==> config.mk <==
export PLATFORM = asap7
export DESIGN_NAME = jt900h_useq
export DESIGN_NICKNAME = d
export VERILOG_FILES = /design/src/rtl/jt900h_useq.sv
export SDC_FILE = /design/constraint.sdc
export NUM_CORES = 1
export LEC_CHECK = 0
export ABC_AREA = 1
export BUFFER_PORTS_ARGS = -buffer_cell BUFx3_ASAP7_75t_R
export CAP_MARGIN = 40
export CORE_ASPECT_RATIO = 1.25
export CORE_MARGIN = 1
export CORE_UTILIZATION = 59
export CORNER = BC
export CTS_CLUSTER_DIAMETER = 25
export DETAILED_ROUTE_END_ITERATION = 8
export PLACE_DENSITY_LB_ADDON = 0.1
export SLEW_MARGIN = 5
export SYNTH_ARGS = -nofsm -noshare
export SYNTH_HDL_FRONTEND = slang
export SYNTH_SLANG_ARGS = --single-unit
==> constraint.sdc <==
# times in ps, capacitances in fF
create_clock -name clk -period 370 [get_ports clk]
set_input_delay 92.5 -clock clk [delete_from_list [all_inputs] [get_ports clk]]
set_output_delay 92.5 -clock clk [all_outputs]
set_load 0.5 [all_outputs]
==> src/rtl/jt900h_useq.sv <==
// Microcode sequencer: opcode dispatch, slot stepping, conditional jump/call/ret and operand-width flags.
// Define JT900H_USTACK_CHK_EN to add sticky stack overflow/underflow flags (ovf/unf).
module jt900h_useq #(
  parameter int UAW = 14,
  parameter int OPW = 8,
  parameter int LOW = 4,
  parameter int DEPTH = 4,
  parameter logic [UAW-1:0] RST_UA = '0,
  parameter logic [UAW-1:0] INT_UA = 14'h0c70
)(
  input  logic           rst,
  input  logic           clk,
  input  logic           cen,
  input  logic [OPW-1:0] op,
  input  logic           ni,
  input  logic           irq,
  input  logic           still,
  input  logic [7:0]     flags,
  input  logic [3:0]     cc_sel,
  input  logic           jmp_en,
  input  logic           jmp_cond,
  input  logic           call,
  input  logic           ret,
  input  logic [UAW-1:0] jmp_ua,
  input  logic           wset,
  input  logic [1:0]     wsel,
  input  logic           widen,
  output logic [UAW-1:0] uaddr,
  output logic           cc,
  output logic           bs,
  output logic           ws,
  output logic           qs,
  output logic [3:0]     sdepth
`ifdef JT900H_USTACK_CHK_EN
  ,
  output logic           ovf,
  output logic           unf
`endif
);

  logic           base;
  logic           taken;
  logic           full;
  logic           empty;
  logic           push_wr;
  logic [2:0]     wr_idx;
  logic [2:0]     rd_idx;
  logic [UAW-1:0] ret_addr;
  logic [UAW-1:0] step_addr;
  logic [UAW-1:0] dispatch;
  logic [UAW-1:0] top;
  logic [UAW-1:0] rd_vec [0:7];
  logic           unused_flags;

  // H and N are carried in the flag byte but no condition looks at them
  assign unused_flags = ^{flags[5], flags[4], flags[3], flags[1]};

  always_comb begin
    base = 1'b0;
    case (cc_sel[2:0])
      3'd0: base = 1'b0;
      3'd1: base = flags[7] ^ flags[2];
      3'd2: base = flags[6] | (flags[7] ^ flags[2]);
      3'd3: base = flags[6] | flags[0];
      3'd4: base = flags[2];
      3'd5: base = flags[7];
      3'd6: base = flags[6];
      3'd7: base = flags[0];
      default: base = 1'b0;
    endcase
  end

  // Selector 8 is "always", i.e. the inverse of selector 0
  assign cc = base ^ cc_sel[3];

  assign taken     = jmp_en & (~jmp_cond | cc);
  assign full      = sdepth == 4'(DEPTH);
  assign empty     = sdepth == 4'd0;
  assign ret_addr  = {uaddr[UAW-1:LOW], uaddr[LOW-1:0] + LOW'(1)};
  assign step_addr = ret_addr;
  assign dispatch  = UAW'({op, {LOW{1'b0}}});
  assign wr_idx    = full ? 3'(DEPTH-1) : sdepth[2:0];
  assign rd_idx    = empty ? 3'd0 : 3'(sdepth - 4'd1);
  assign top       = rd_vec[rd_idx];

`ifdef JT900H_USTACK_CHK_EN
  assign push_wr = ~ni & taken & call & ~full;
`else
  assign push_wr = ~ni & taken & call;
`endif

  // Stack entries carry no reset: only the occupancy count is flushed
  for (genvar gi = 0; gi < 8; gi++) begin : g_stack
    if (gi < DEPTH) begin : g_used
      logic [UAW-1:0] entry;
      always_ff @(posedge clk) begin
        if (cen && push_wr && wr_idx == 3'(gi))
          entry <= ret_addr;
      end
      assign rd_vec[gi] = entry;
    end else begin : g_unused
      assign rd_vec[gi] = '0;
    end
  end

  always_ff @(posedge clk or posedge rst) begin
    if (rst) begin
      uaddr  <= RST_UA;
      sdepth <= 4'd0;
`ifdef JT900H_USTACK_CHK_EN
      ovf    <= 1'b0;
      unf    <= 1'b0;
`endif
    end else if (cen) begin
      if (ni) begin
        uaddr  <= irq ? INT_UA : dispatch;
        sdepth <= 4'd0;
      end else if (taken) begin
        uaddr <= jmp_ua;
        if (call) begin
          if (!full)
            sdepth <= sdepth + 4'd1;
`ifdef JT900H_USTACK_CHK_EN
          else
            ovf <= 1'b1;
`endif
        end
      end else if (ret) begin
`ifdef JT900H_USTACK_CHK_EN
        if (empty) begin
          unf   <= 1'b1;
          uaddr <= RST_UA;
        end else begin
          uaddr  <= top;
          sdepth <= sdepth - 4'd1;
        end
`else
        uaddr <= top;
        if (!empty)
          sdepth <= sdepth - 4'd1;
`endif
      end else if (!still) begin
        uaddr <= step_addr;
      end
    end
  end

  always_ff @(posedge clk or posedge rst) begin
    if (rst) begin
      {qs, ws, bs} <= 3'b000;
    end else if (cen) begin
      if (ni) begin
        {qs, ws, bs} <= 3'b000;
      end else if (wset) begin
        case (wsel)
          2'd0:    {qs, ws, bs} <= 3'b001;
          2'd1:    {qs, ws, bs} <= 3'b010;
          2'd2:    {qs, ws, bs} <= 3'b100;
          default: {qs, ws, bs} <= 3'b000;
        endcase
      end else if (widen) begin
        {qs, ws, bs} <= {ws, bs, 1'b0};
      end
    end
  end

endmodule

# Yosys cells after proc, flatten, opt, wreduce, memory -nomap -nowiden
# Index checks and enable logic that the tools add are counted.
# classes
add_sub_neg,3
order_cmp,1
eq_ne,17
n_mux,29
bitwise,11
n_reduce_logical,15
# ops
op,count
2-to-1 mux 14 bit,5
binary-select mux 14 bit (select 3 bit),1
2-to-1 mux 4 bit,7
== test 3 x 2 -> 1 bit (second input constant),4
== test 3 bit (second input constant),4
2-to-1 mux 1 bit,12
2-to-1 mux 12 bit,1
!= test 3 bit (second input constant),3
adder 4 x 1 -> 4 bit (second input constant),2
case mux 1 bit (8 select lines),1
== test 3 x 1 -> 1 bit (second input constant),2
logical NOT 3 bit,2
2-to-1 mux 3 bit,2
AND reduction 2 bit,3
nonzero test 3 bit,2
logical AND 1 bit,5
AND reduction 5 bit,1
== test 4 x 3 -> 1 bit (second input constant),1
greater-or-equal comparator 4 bit (second input constant),1
logical NOT 4 bit,1
!= test 4 x 2 -> 1 bit (second input constant),1
inverter 3 -> 4 bit,1
subtractor 4 x 1 -> 4 bit (second input constant),1
bitwise AND 1 bit,3
6 further kinds,10
# totals
register_bits,77
in_bits,48
out_inout_bits,22
wordCells,86

# Logic depth before layout (Yosys ltp)
# Gate-level depths: netlist (run 1).
# logic_depth
word_depth,10
depth_mapped,14
depth_no_buf,12

# Least setup slack after synthesis (run 1)
# OpenSTA, ideal clock, no wires.
# synth_path
path_kind,input port to flip-flop
from,in cc_sel[2]
to,reg g_stack[2].g_used.entry[0]
setup_time_ps,15.3
t_arrival_ps,277.5
required_ps,354.7
path_slack_ps,77.2
path_stages,13
path_buffers,3
cell_sequence,BUFx6f INVx2 NAND3x1 INVx1 NOR2x1 AOI21x1 XOR2x1 AOI21x1 AND3x4 BUFx6f BUFx4f AO21x1 NAND2x1
# synth_via
elab_chain_cells,9
elab_cells_between_ends,16
cone_classes,eq/ne (7); mux (1); bitwise (5); reduce/logical (3)
# synth_rtl
element,line_no,rtl
from (decl),19,"input logic [3:0] cc_sel,"
== test 3 bit (tied with other cells),60,case (cc_sel[2:0])
case mux 1 bit (8 select lines) *,60,
XOR 1 bit *,74,assign cc = base ^ cc_sel[3];
bitwise OR 1 bit *,76,assign taken = jmp_en & (~jmp_cond | cc);
bitwise AND 1 bit *,76,
bitwise AND 1 bit * (2 in series),89,assign push_wr = ~ni & taken & call;
logical AND 1 bit * (2 in series),97,if (cen && push_wr && wr_idx == 3'(gi))
to (signal assigned),98,entry <= ret_addr;
to (decl),95,logic [UAW-1:0] entry;
# Every way passes the cells marked *; elsewhere a longest branch is shown, timed or not.
# A chain may end at the register's enable or synchronous reset.

# Worst setup path in the final report (run 1)
# layout_path
from,reg sdepth[0]
to,reg uaddr[1]
# layout_via
elab_chain_cells,9
elab_cells_between_ends,10
cone_classes,add/sub (1); mux (7); bitwise (1); reduce/logical (1)
# layout_rtl
element,line_no,rtl
from (decl),33,output logic [3:0] sdepth
from (signal assigned),122,sdepth <= sdepth + 4'd1;
from (signal assigned),140,sdepth <= sdepth - 4'd1;
subtractor 4 x 1 -> 4 bit / logical NOT 4 bit (equally long branches),--,
2-to-1 mux 3 bit *,83,assign rd_idx = empty ? 3'd0 : 3'(sdepth - 4'd1);
inverter 3 -> 4 bit (not written as such) *,84,assign top = rd_vec[rd_idx];
binary-select mux 14 bit (select 3 bit) *,84,
2-to-1 mux 14 bit (not written as such) * (2 in series),84,
2-to-1 mux 14 bit *,128,end else if (ret) begin
2-to-1 mux 14 bit *,118,end else if (taken) begin
2-to-1 mux 14 bit *,115,if (ni) begin
to (signal assigned),116,uaddr <= irq ? INT_UA : dispatch;
to (signal assigned),119,uaddr <= jmp_ua;
to (signal assigned),138,uaddr <= top;
to (decl),28,"output logic [UAW-1:0] uaddr,"
# Every way passes the cells marked *; elsewhere a longest branch is shown, timed or not. The select of a mux whose other input is x is not followed.

==> results of run 1 <==
## worst reg2reg max path: stages (launching register included)
cell         delay [ps]
DFFASRHQNx1          77
NAND2x1              34
NOR2x1               29
NAND2x1              35
NAND2x1              49
OA21x2               32
AND2x2               15
OA21x2               18
NOR2x1               10
OAI22x1              10
NAND2x1              10
## power by group
part / switching [mW] / internal (mW) / leakage (nW) / total, mW
combinational: 0.654 / 0.490 / 35.3 / 1.14
clock: 0.112 / 0.122 / 1.57 / 0.234
sequential: 0.0819 / 0.544 / 10.8 / 0.626
total: 0.847 / 1.16 / 47.8 / 2.00
## stage by stage
step / hold WS, ps / cell area [um2]
detailed placement: 41.9 / 82.9
finish: 42.5 / 84.8
CTS: 42.2 / 84.8
floorplan: 40.8 / 77.8
global placement: 41.6 / 82.7
global route: 43.4 / 84.8
## layout by cell type (no fill, tap or decap), types with 8 or more instances in the layout
master and count:
INVx1 78, BUFx3 78, NOR2x1 71, AOI21x1 69
NAND2x1 59, DFFHQNx1 56, AND3x1 45, OA21x2 43
AO21x1 38, OAI21x1 34, NAND3x1 33, DFFASRHQNx1 21
TIEHIx1 21, BUFx4 9, AND2x2 8
## worst max path at each step
stage	startpoint	end	slack, ps	cells past startpoint
detailed placement	sdepth[0]	uaddr[1]	49	10
global route	sdepth[0]	uaddr[1]	30	10
finish	sdepth[0]	uaddr[1]	39	10
CTS	sdepth[0]	uaddr[3]	45	10
global placement	sdepth[0]	uaddr[1]	51	10
floorplan	cc_sel[2]	g_stack[2].g_used.entry[0]	77	13
## layout make-up
type / instances / area (um2)
tie cells: 21 / 0.919
fillers: 739 / 41.2
clock inverters: 3 / 0.190
well taps: 92 / 2.68
clock buffers: 13 / 1.74
flip-flops and latches: 77 / 24.3
repair buffers: 81 / 7.38
inverters: 80 / 3.54
multi-input cells: 421 / 44.1
## cell families after synthesis
logic type             Yosys count
AO/OA/AOI/OAI                  193
other                            1
flip-flops                      77
XOR/XNOR                         8
AND/OR/NAND/NOR                220
buffers and inverters          134
## metal layers
layer / up-vias / GRT usage
M1: 2145 / -
M2: 2952 / 0.239
M3: 277 / 0.206
M4: 44 / 0.0289
M5: 0 / 0.0272
M6: 0 / 0
M7: - / 0
## sequential cells by signal, summed over array words and instances (netlist names)
register,count
sdepth,4
bs,1
ws,1
g_stack.g_used.entry,56
qs,1
uaddr,14
==> run summary, run 1 <==
======================================================================================
Share of post-route cells with drive strength above 1 ...................        0.228
Width of the chip .......................................................      12.2 um
Total detailed-routing wirelength .......................................      1460 um
Async S/R FF share, synth ...............................................        0.273
Maximum number of pins on one net before global-route repair ............           37
Max Freq ................................................................     3020 MHz
Post-placement worst setup slack ........................................      48.6 ps
Overall global routing resource usage ...................................        0.103
First-pass GRT wire length ..............................................      2400 um
Netlist area before placement ...........................................     77.0 um2
Via count ...............................................................         5418
Hold-fix buffer count after cts .........................................            0
Synth Instances .........................................................          633
Worst path buffer plus inverter count ...................................            0
Top-area cell type share of the netlist area ............................        0.212
Clock buffers created by TritonCTS ......................................            9
Depth of the worst hold-timing path .....................................            2
Number of I/O port buffers ..............................................           65
Number of pins with negative max-slew slack in the final report .........            0
Post-Route Skew .........................................................      2.95 ps
Pre-Repair DR Iteration Count ...........................................            4
Dpl hpwl ................................................................      1080 um
Xor and xnor area share after synthesis .................................       0.0169
Number of setup buffers added after CTS .................................            0
Number of global-route vias before repair ...............................         5154
Core Area ...............................................................      126 um2
RSZ-0062 raised after global routing ....................................           no
Class of the most critical setup path ...................................   reg -> reg
Initial cell density of the core ........................................        0.610
Minimum clock period after layout .......................................       331 ps
Final weighted congestion in routability-driven placement ...............        0.547
DRT antenna net count ...................................................            0
Routed wl M4 ............................................................       120 um
Total routed wire length on the M2 layer ................................       566 um
Pwr per Cell Area ....................................................... 23600 nW/um2
Clock tree from TritonCTS ...............................................        built
Core Rows ...............................................................           46
Master cell of the clock root buffer ....................................        BUFx4
Cell with the largest stage delay on the worst path .....................  DFFASRHQNx1
Synth Area per Inst .....................................................    0.122 um2
Antenna diodes ..........................................................            0
Count of final hold-check violations ....................................            0
Share of the clock period used by the worst path ........................        0.894
Most area-consuming cells after synthesis ............................... DFFHQNx1, AOI21x1, DFFASRHQNx1
CTS H-Tree Depth ........................................................            3
Area added between synthesis and finish .................................        10.2%
Syn. warnings ...........................................................            1
Stage delay of the slowest cell on the critical path ....................        77 ps
Main combinational cell family by area after synthesis .................. simple AND/OR/NAND/NOR gates
Maximum net fanout on the critical path .................................           15
Final count of negative-setup-slack endpoints ...........................            0
Kind of start point of the critical path ................................     register
Final Worst Setup Slack .................................................      39.1 ps
Net count reported at finish ............................................          739
Final design utilization ................................................        0.673
Static Leak .............................................................      47.8 nW
Grt total ovfl ..........................................................            0
Cell type with the highest aggregate area in the netlist ................     DFFHQNx1
VDD IR max ..............................................................      8110 uV
Category of the worst setup path capture point ..........................     register
Compound-cell area share of the yosys netlist ...........................        0.272
Yosys cell types ........................................................           29
Worst slew margin relative to its limit .................................        0.567
Data arrival time of the worst path .....................................       364 ps
Cells along the critical path ........................................... NAND2x1, NOR2x1, NAND2x1, NAND2x1, OA21x2, AND2x2, OA21x2, NOR2x1, OAI22x1, NAND2x1
Critical R2R Launch .....................................................    sdepth[0]
Final total negative setup slack ........................................         0 ps
Depth of the most critical reg-to-reg path ..............................           10
Sink count of the clock tree ............................................           77
Number of resized instances in the post-cts repair step .................            0
Detailed Route Iter0 Violations .........................................          164
Critical path's top delay family ........................................ simple AND/OR/NAND/NOR gates
Clock latency on the worst-skew pair ....................................        47 ps
Post-route DRC ..........................................................            0
Min-Delay Path Class ....................................................   reg -> reg
Most used flip-flop cell after synthesis ................................     DFFHQNx1
Portion of the post-synthesis area used by sequential elements ..........        0.316
Area share of fa/ha/maj cells after synthesis ...........................            0
Worst reg2reg endpoint ..................................................     uaddr[1]
Maximum root-to-sink buffer count .......................................            2
Routed wire length on M3 ................................................       721 um
Worst hold path endpoint ................................................ g_stack[0].g_used.entry[13]
Most repeated cell in the gate-level netlist after synthesis ............        INVx1
Worst slew pin tran .....................................................       138 ps
Final Instance Count excl. Fillers ......................................          788
Die Area ................................................................      180 um2
Setup slack of the most critical reg-to-reg path ........................        39 ps
Most repeated library cell on the critical path .........................      NAND2x1
Clock slew at the register clock pins of the worst setup and hold paths .        18 ps
Via-per-instance ratio ..................................................         6.88
Worst endpoint required time ............................................       403 ps
Result of the run ....................................................... finished, final reports clean
Chip height .............................................................      14.8 um
Overall power consumption ...............................................      2.00 mW
Beginning of the worst hold path ........................................ g_stack[0].g_used.entry[13]
Placed Cells ............................................................          772
Commonest cells post-synth .............................................. INVx1, NOR2x1, AOI21x1
Yosys reg bits ..........................................................           77
Average wire length per cell after detail routing .......................      1.85 um
Top Layer Used ..........................................................           M5
Count of max-cap constraint violations ..................................            0
Area fraction in and, or, nand and nor cells after synthesis ............        0.284
Top-level I/O count .....................................................           70
======================================================================================
No activity file was read; power rests on OpenSTA's default activity.
==> run 2, diff against run 1 <==
clock period = 329 ps   (was 370 ps; I/O delays follow)
==> run 2 against run 1 <==
Critical path type unchanged. Final area down 0.14%. Register-to-register slack worse by 13 ps. Worst setup slack worse by 13 ps. Global-route usage down 0.12 points. Largest cell class unchanged.
==> run summary, run 2 (same netlist as run 1, synthesis figures left out) <==
======================================================================================
RSZ-0062 raised after global routing ....................................           no
DRT antenna net count ...................................................            0   unchanged
Worst slew margin relative to its limit .................................        0.581   +0.0139
Clock slew at the register clock pins of the worst setup and hold paths .        17 ps   about the same
Critical R2R Launch .....................................................    sdepth[0]
Most frequent standard cell in the layout excluding fill and tap cells ..        INVx1
Post-route DRC ..........................................................            0   unchanged
Count of final hold-check violations ....................................            0   unchanged
Clock latency on the worst-skew pair ....................................        47 ps   about the same
Maximum number of pins on one net before global-route repair ............           29   -22%
Antenna diodes ..........................................................            0   unchanged
Detailed Route Iter0 Violations .........................................           88   -46%
Final weighted congestion in routability-driven placement ...............        0.552   +0.91%
Commonest cells after routing, fill and taps aside ...................... INVx1, BUFx3, NOR2x1
Count of fill cells added during filler insertion .......................          702   -5.0%
Result of the run ....................................................... finished, final reports clean
Max reg flops ...........................................................           56   unchanged
Net count reported at finish ............................................          740   +0.14%
Post-layout instance area ...............................................     84.7 um2   -0.14%
Final Instance Count excl. Fillers ......................................          789   +0.13%
Count of max-cap constraint violations ..................................            0   unchanged
Worst reg2reg endpoint ..................................................     uaddr[1]
Die Area ................................................................      180 um2   unchanged
Core Rows ...............................................................           46   unchanged
Hold-fix buffer count after cts .........................................            0   unchanged
Maximum net fanout on the critical path .................................           15   unchanged
Setup slack of the most critical reg-to-reg path ........................        26 ps   -13 ps
Area added between synthesis and finish .................................        10.1%
Clock buffers created by TritonCTS ......................................            9   unchanged
Cell with the largest stage delay on the worst path .....................  DFFASRHQNx1
Final total negative setup slack ........................................         0 ps   unchanged
Final count of negative-setup-slack endpoints ...........................            0   unchanged
Maximum root-to-sink buffer count .......................................            2   unchanged
Static Leak .............................................................      47.7 nW   about the same
Worst slew pin tran .....................................................       134 ps   -4.44 ps
Number of resized instances in the post-cts repair step .................            0   unchanged
Chip height .............................................................      14.8 um   unchanged
Last element of the critical path .......................................     uaddr[1]
Stage delay of the slowest cell on the critical path ....................        64 ps   -13 ps
Data arrival time of the worst path .....................................       337 ps   -27 ps
Max Freq ................................................................     3310 MHz   +9.4%
Pre-Repair DR Iteration Count ...........................................            4   unchanged
VDD IR max ..............................................................      9430 uV   +16%
Initial cell density of the core ........................................        0.610   unchanged
Depth of the most critical reg-to-reg path ..............................           10   unchanged
Class of the most critical setup path ...................................   reg -> reg
Minimum clock period after layout .......................................       303 ps   -28.4 ps
Grt total ovfl ..........................................................            0   unchanged
Sequential Area .........................................................     24.3 um2   unchanged
Cells along the critical path ........................................... NAND2x1, NOR2x1, NAND2x1, NAND2x1, OA21x2, AND2x2, OA21x2, NOR2x1, OAI22x1, NAND2x1
First-pass GRT wire length ..............................................      2370 um   -1.6%
Via-per-instance ratio ..................................................         6.78   -1.4%
Average wire length per cell after detail routing .......................      1.82 um   -1.5%
Number of I/O port buffers ..............................................           65   unchanged
Overall power consumption ...............................................      2.21 mW   +10%
CTS H-Tree Depth ........................................................            3   unchanged
Min-Delay Path Class ....................................................   reg -> reg
Number of pins with negative max-slew slack in the final report .........            0   unchanged
Instance area after placement ...........................................     83.1 um2   +0.25%
Placed Cells ............................................................          773   +0.13%
Category of the worst setup path capture point ..........................     register
Pwr per Cell Area ....................................................... 26100 nW/um2   +11%
Clock tree from TritonCTS ...............................................        built
Register name with the most flops ....................................... g_stack.g_used.entry
Top-level I/O count .....................................................           70   unchanged
Registers with the highest flip-flop counts ............................. g_stack.g_used.entry x56, uaddr x14, sdepth x4
Core Area ...............................................................      126 um2   unchanged
Number of global-route vias before repair ...............................         5079   -1.5%
Via count ...............................................................         5348   -1.3%
Dpl hpwl ................................................................      1080 um   -0.20%
Share of the clock period used by the worst path ........................        0.920   +0.0251
Master cell of the clock root buffer ....................................        BUFx4
Kind of start point of the critical path ................................     register
Startpoint of the worst setup timing path ...............................    sdepth[0]
Width of the chip .......................................................      12.2 um   unchanged
Share of post-route cells with drive strength above 1 ...................        0.230   +0.00111
Post-Route Skew .........................................................      3.09 ps   +0.144 ps
Overall global routing resource usage ...................................        0.102   -0.00124
Worst endpoint required time ............................................       363 ps   -40 ps
Number of setup buffers added after CTS .................................            0   unchanged
Sink count of the clock tree ............................................           77   unchanged
Most repeated library cell on the critical path .........................      NAND2x1
Total detailed-routing wirelength .......................................      1440 um   -1.4%
Worst hold margin .......................................................      42.7 ps   +0.201 ps
Total area of multi-input combinational cells ...........................     44.1 um2   unchanged
======================================================================================
-- run 2: area by class of cell --
cell class,instances,area share
clock inverter,2,0.00138
tap,92,0.0317
inverter,80,0.0418
multi-input combinational,421,0.521
tie,21,0.0108
timing repair buffer,82,0.0895
clock buffer,14,0.0176
sequential,77,0.287
-- run 2: routing by layer --
layer | global-route usage | up-vias | wire (um)
M5 | 0.0284 | 0 | 41
M3 | 0.204 | 251 | 700
M4 | 0.0307 | 41 | 123
M7 | 0 | - | 0
M2 | 0.232 | 2908 | 573
M6 | 0 | 0 | 0
M1 | - | 2148 | -
-- run 2: worst max-delay path, delay by kind of cell, from the launching register on --
family | cells | cell delay, ps
simple gates | 7 | 164
flops | 1 | 64
compound gates | 3 | 56
-- run 2: worst min-delay path by stage --
stage	startpoint	to	slack, ps	cells past startpoint
after floorplan	g_stack[0].g_used.entry[12]	g_stack[0].g_used.entry[12]	41	2
after global placement	g_stack[2].g_used.entry[13]	g_stack[2].g_used.entry[13]	42	2
after detailed placement	g_stack[2].g_used.entry[13]	g_stack[2].g_used.entry[13]	42	2
after CTS	g_stack[2].g_used.entry[13]	g_stack[2].g_used.entry[13]	42	2
after global routing	g_stack[2].g_used.entry[13]	g_stack[2].g_used.entry[13]	44	2
final	g_stack[2].g_used.entry[13]	g_stack[2].g_used.entry[13]	43	2
-- run 2: power breakdown --
group          internal (mW)  switching, mW  leakage [nW]
Clock                  0.107          0.123          1.20
Sequential             0.612         0.0886          10.8
Combinational          0.545          0.737          35.7
-- run 2: metrics by stage --
| step | setup WS, ps | utilization |
|---|---|---|
| 6_report | 26.5 | 0.672 |
| 4_1_cts | 28.7 | 0.672 |
| 2_1_floorplan | 46.4 | - |
| 3_3_place_gp | 32.9 | 0.659 |
| 5_1_grt | 17.9 | 0.672 |
| 3_5_place_dp | 28.6 | 0.659 |
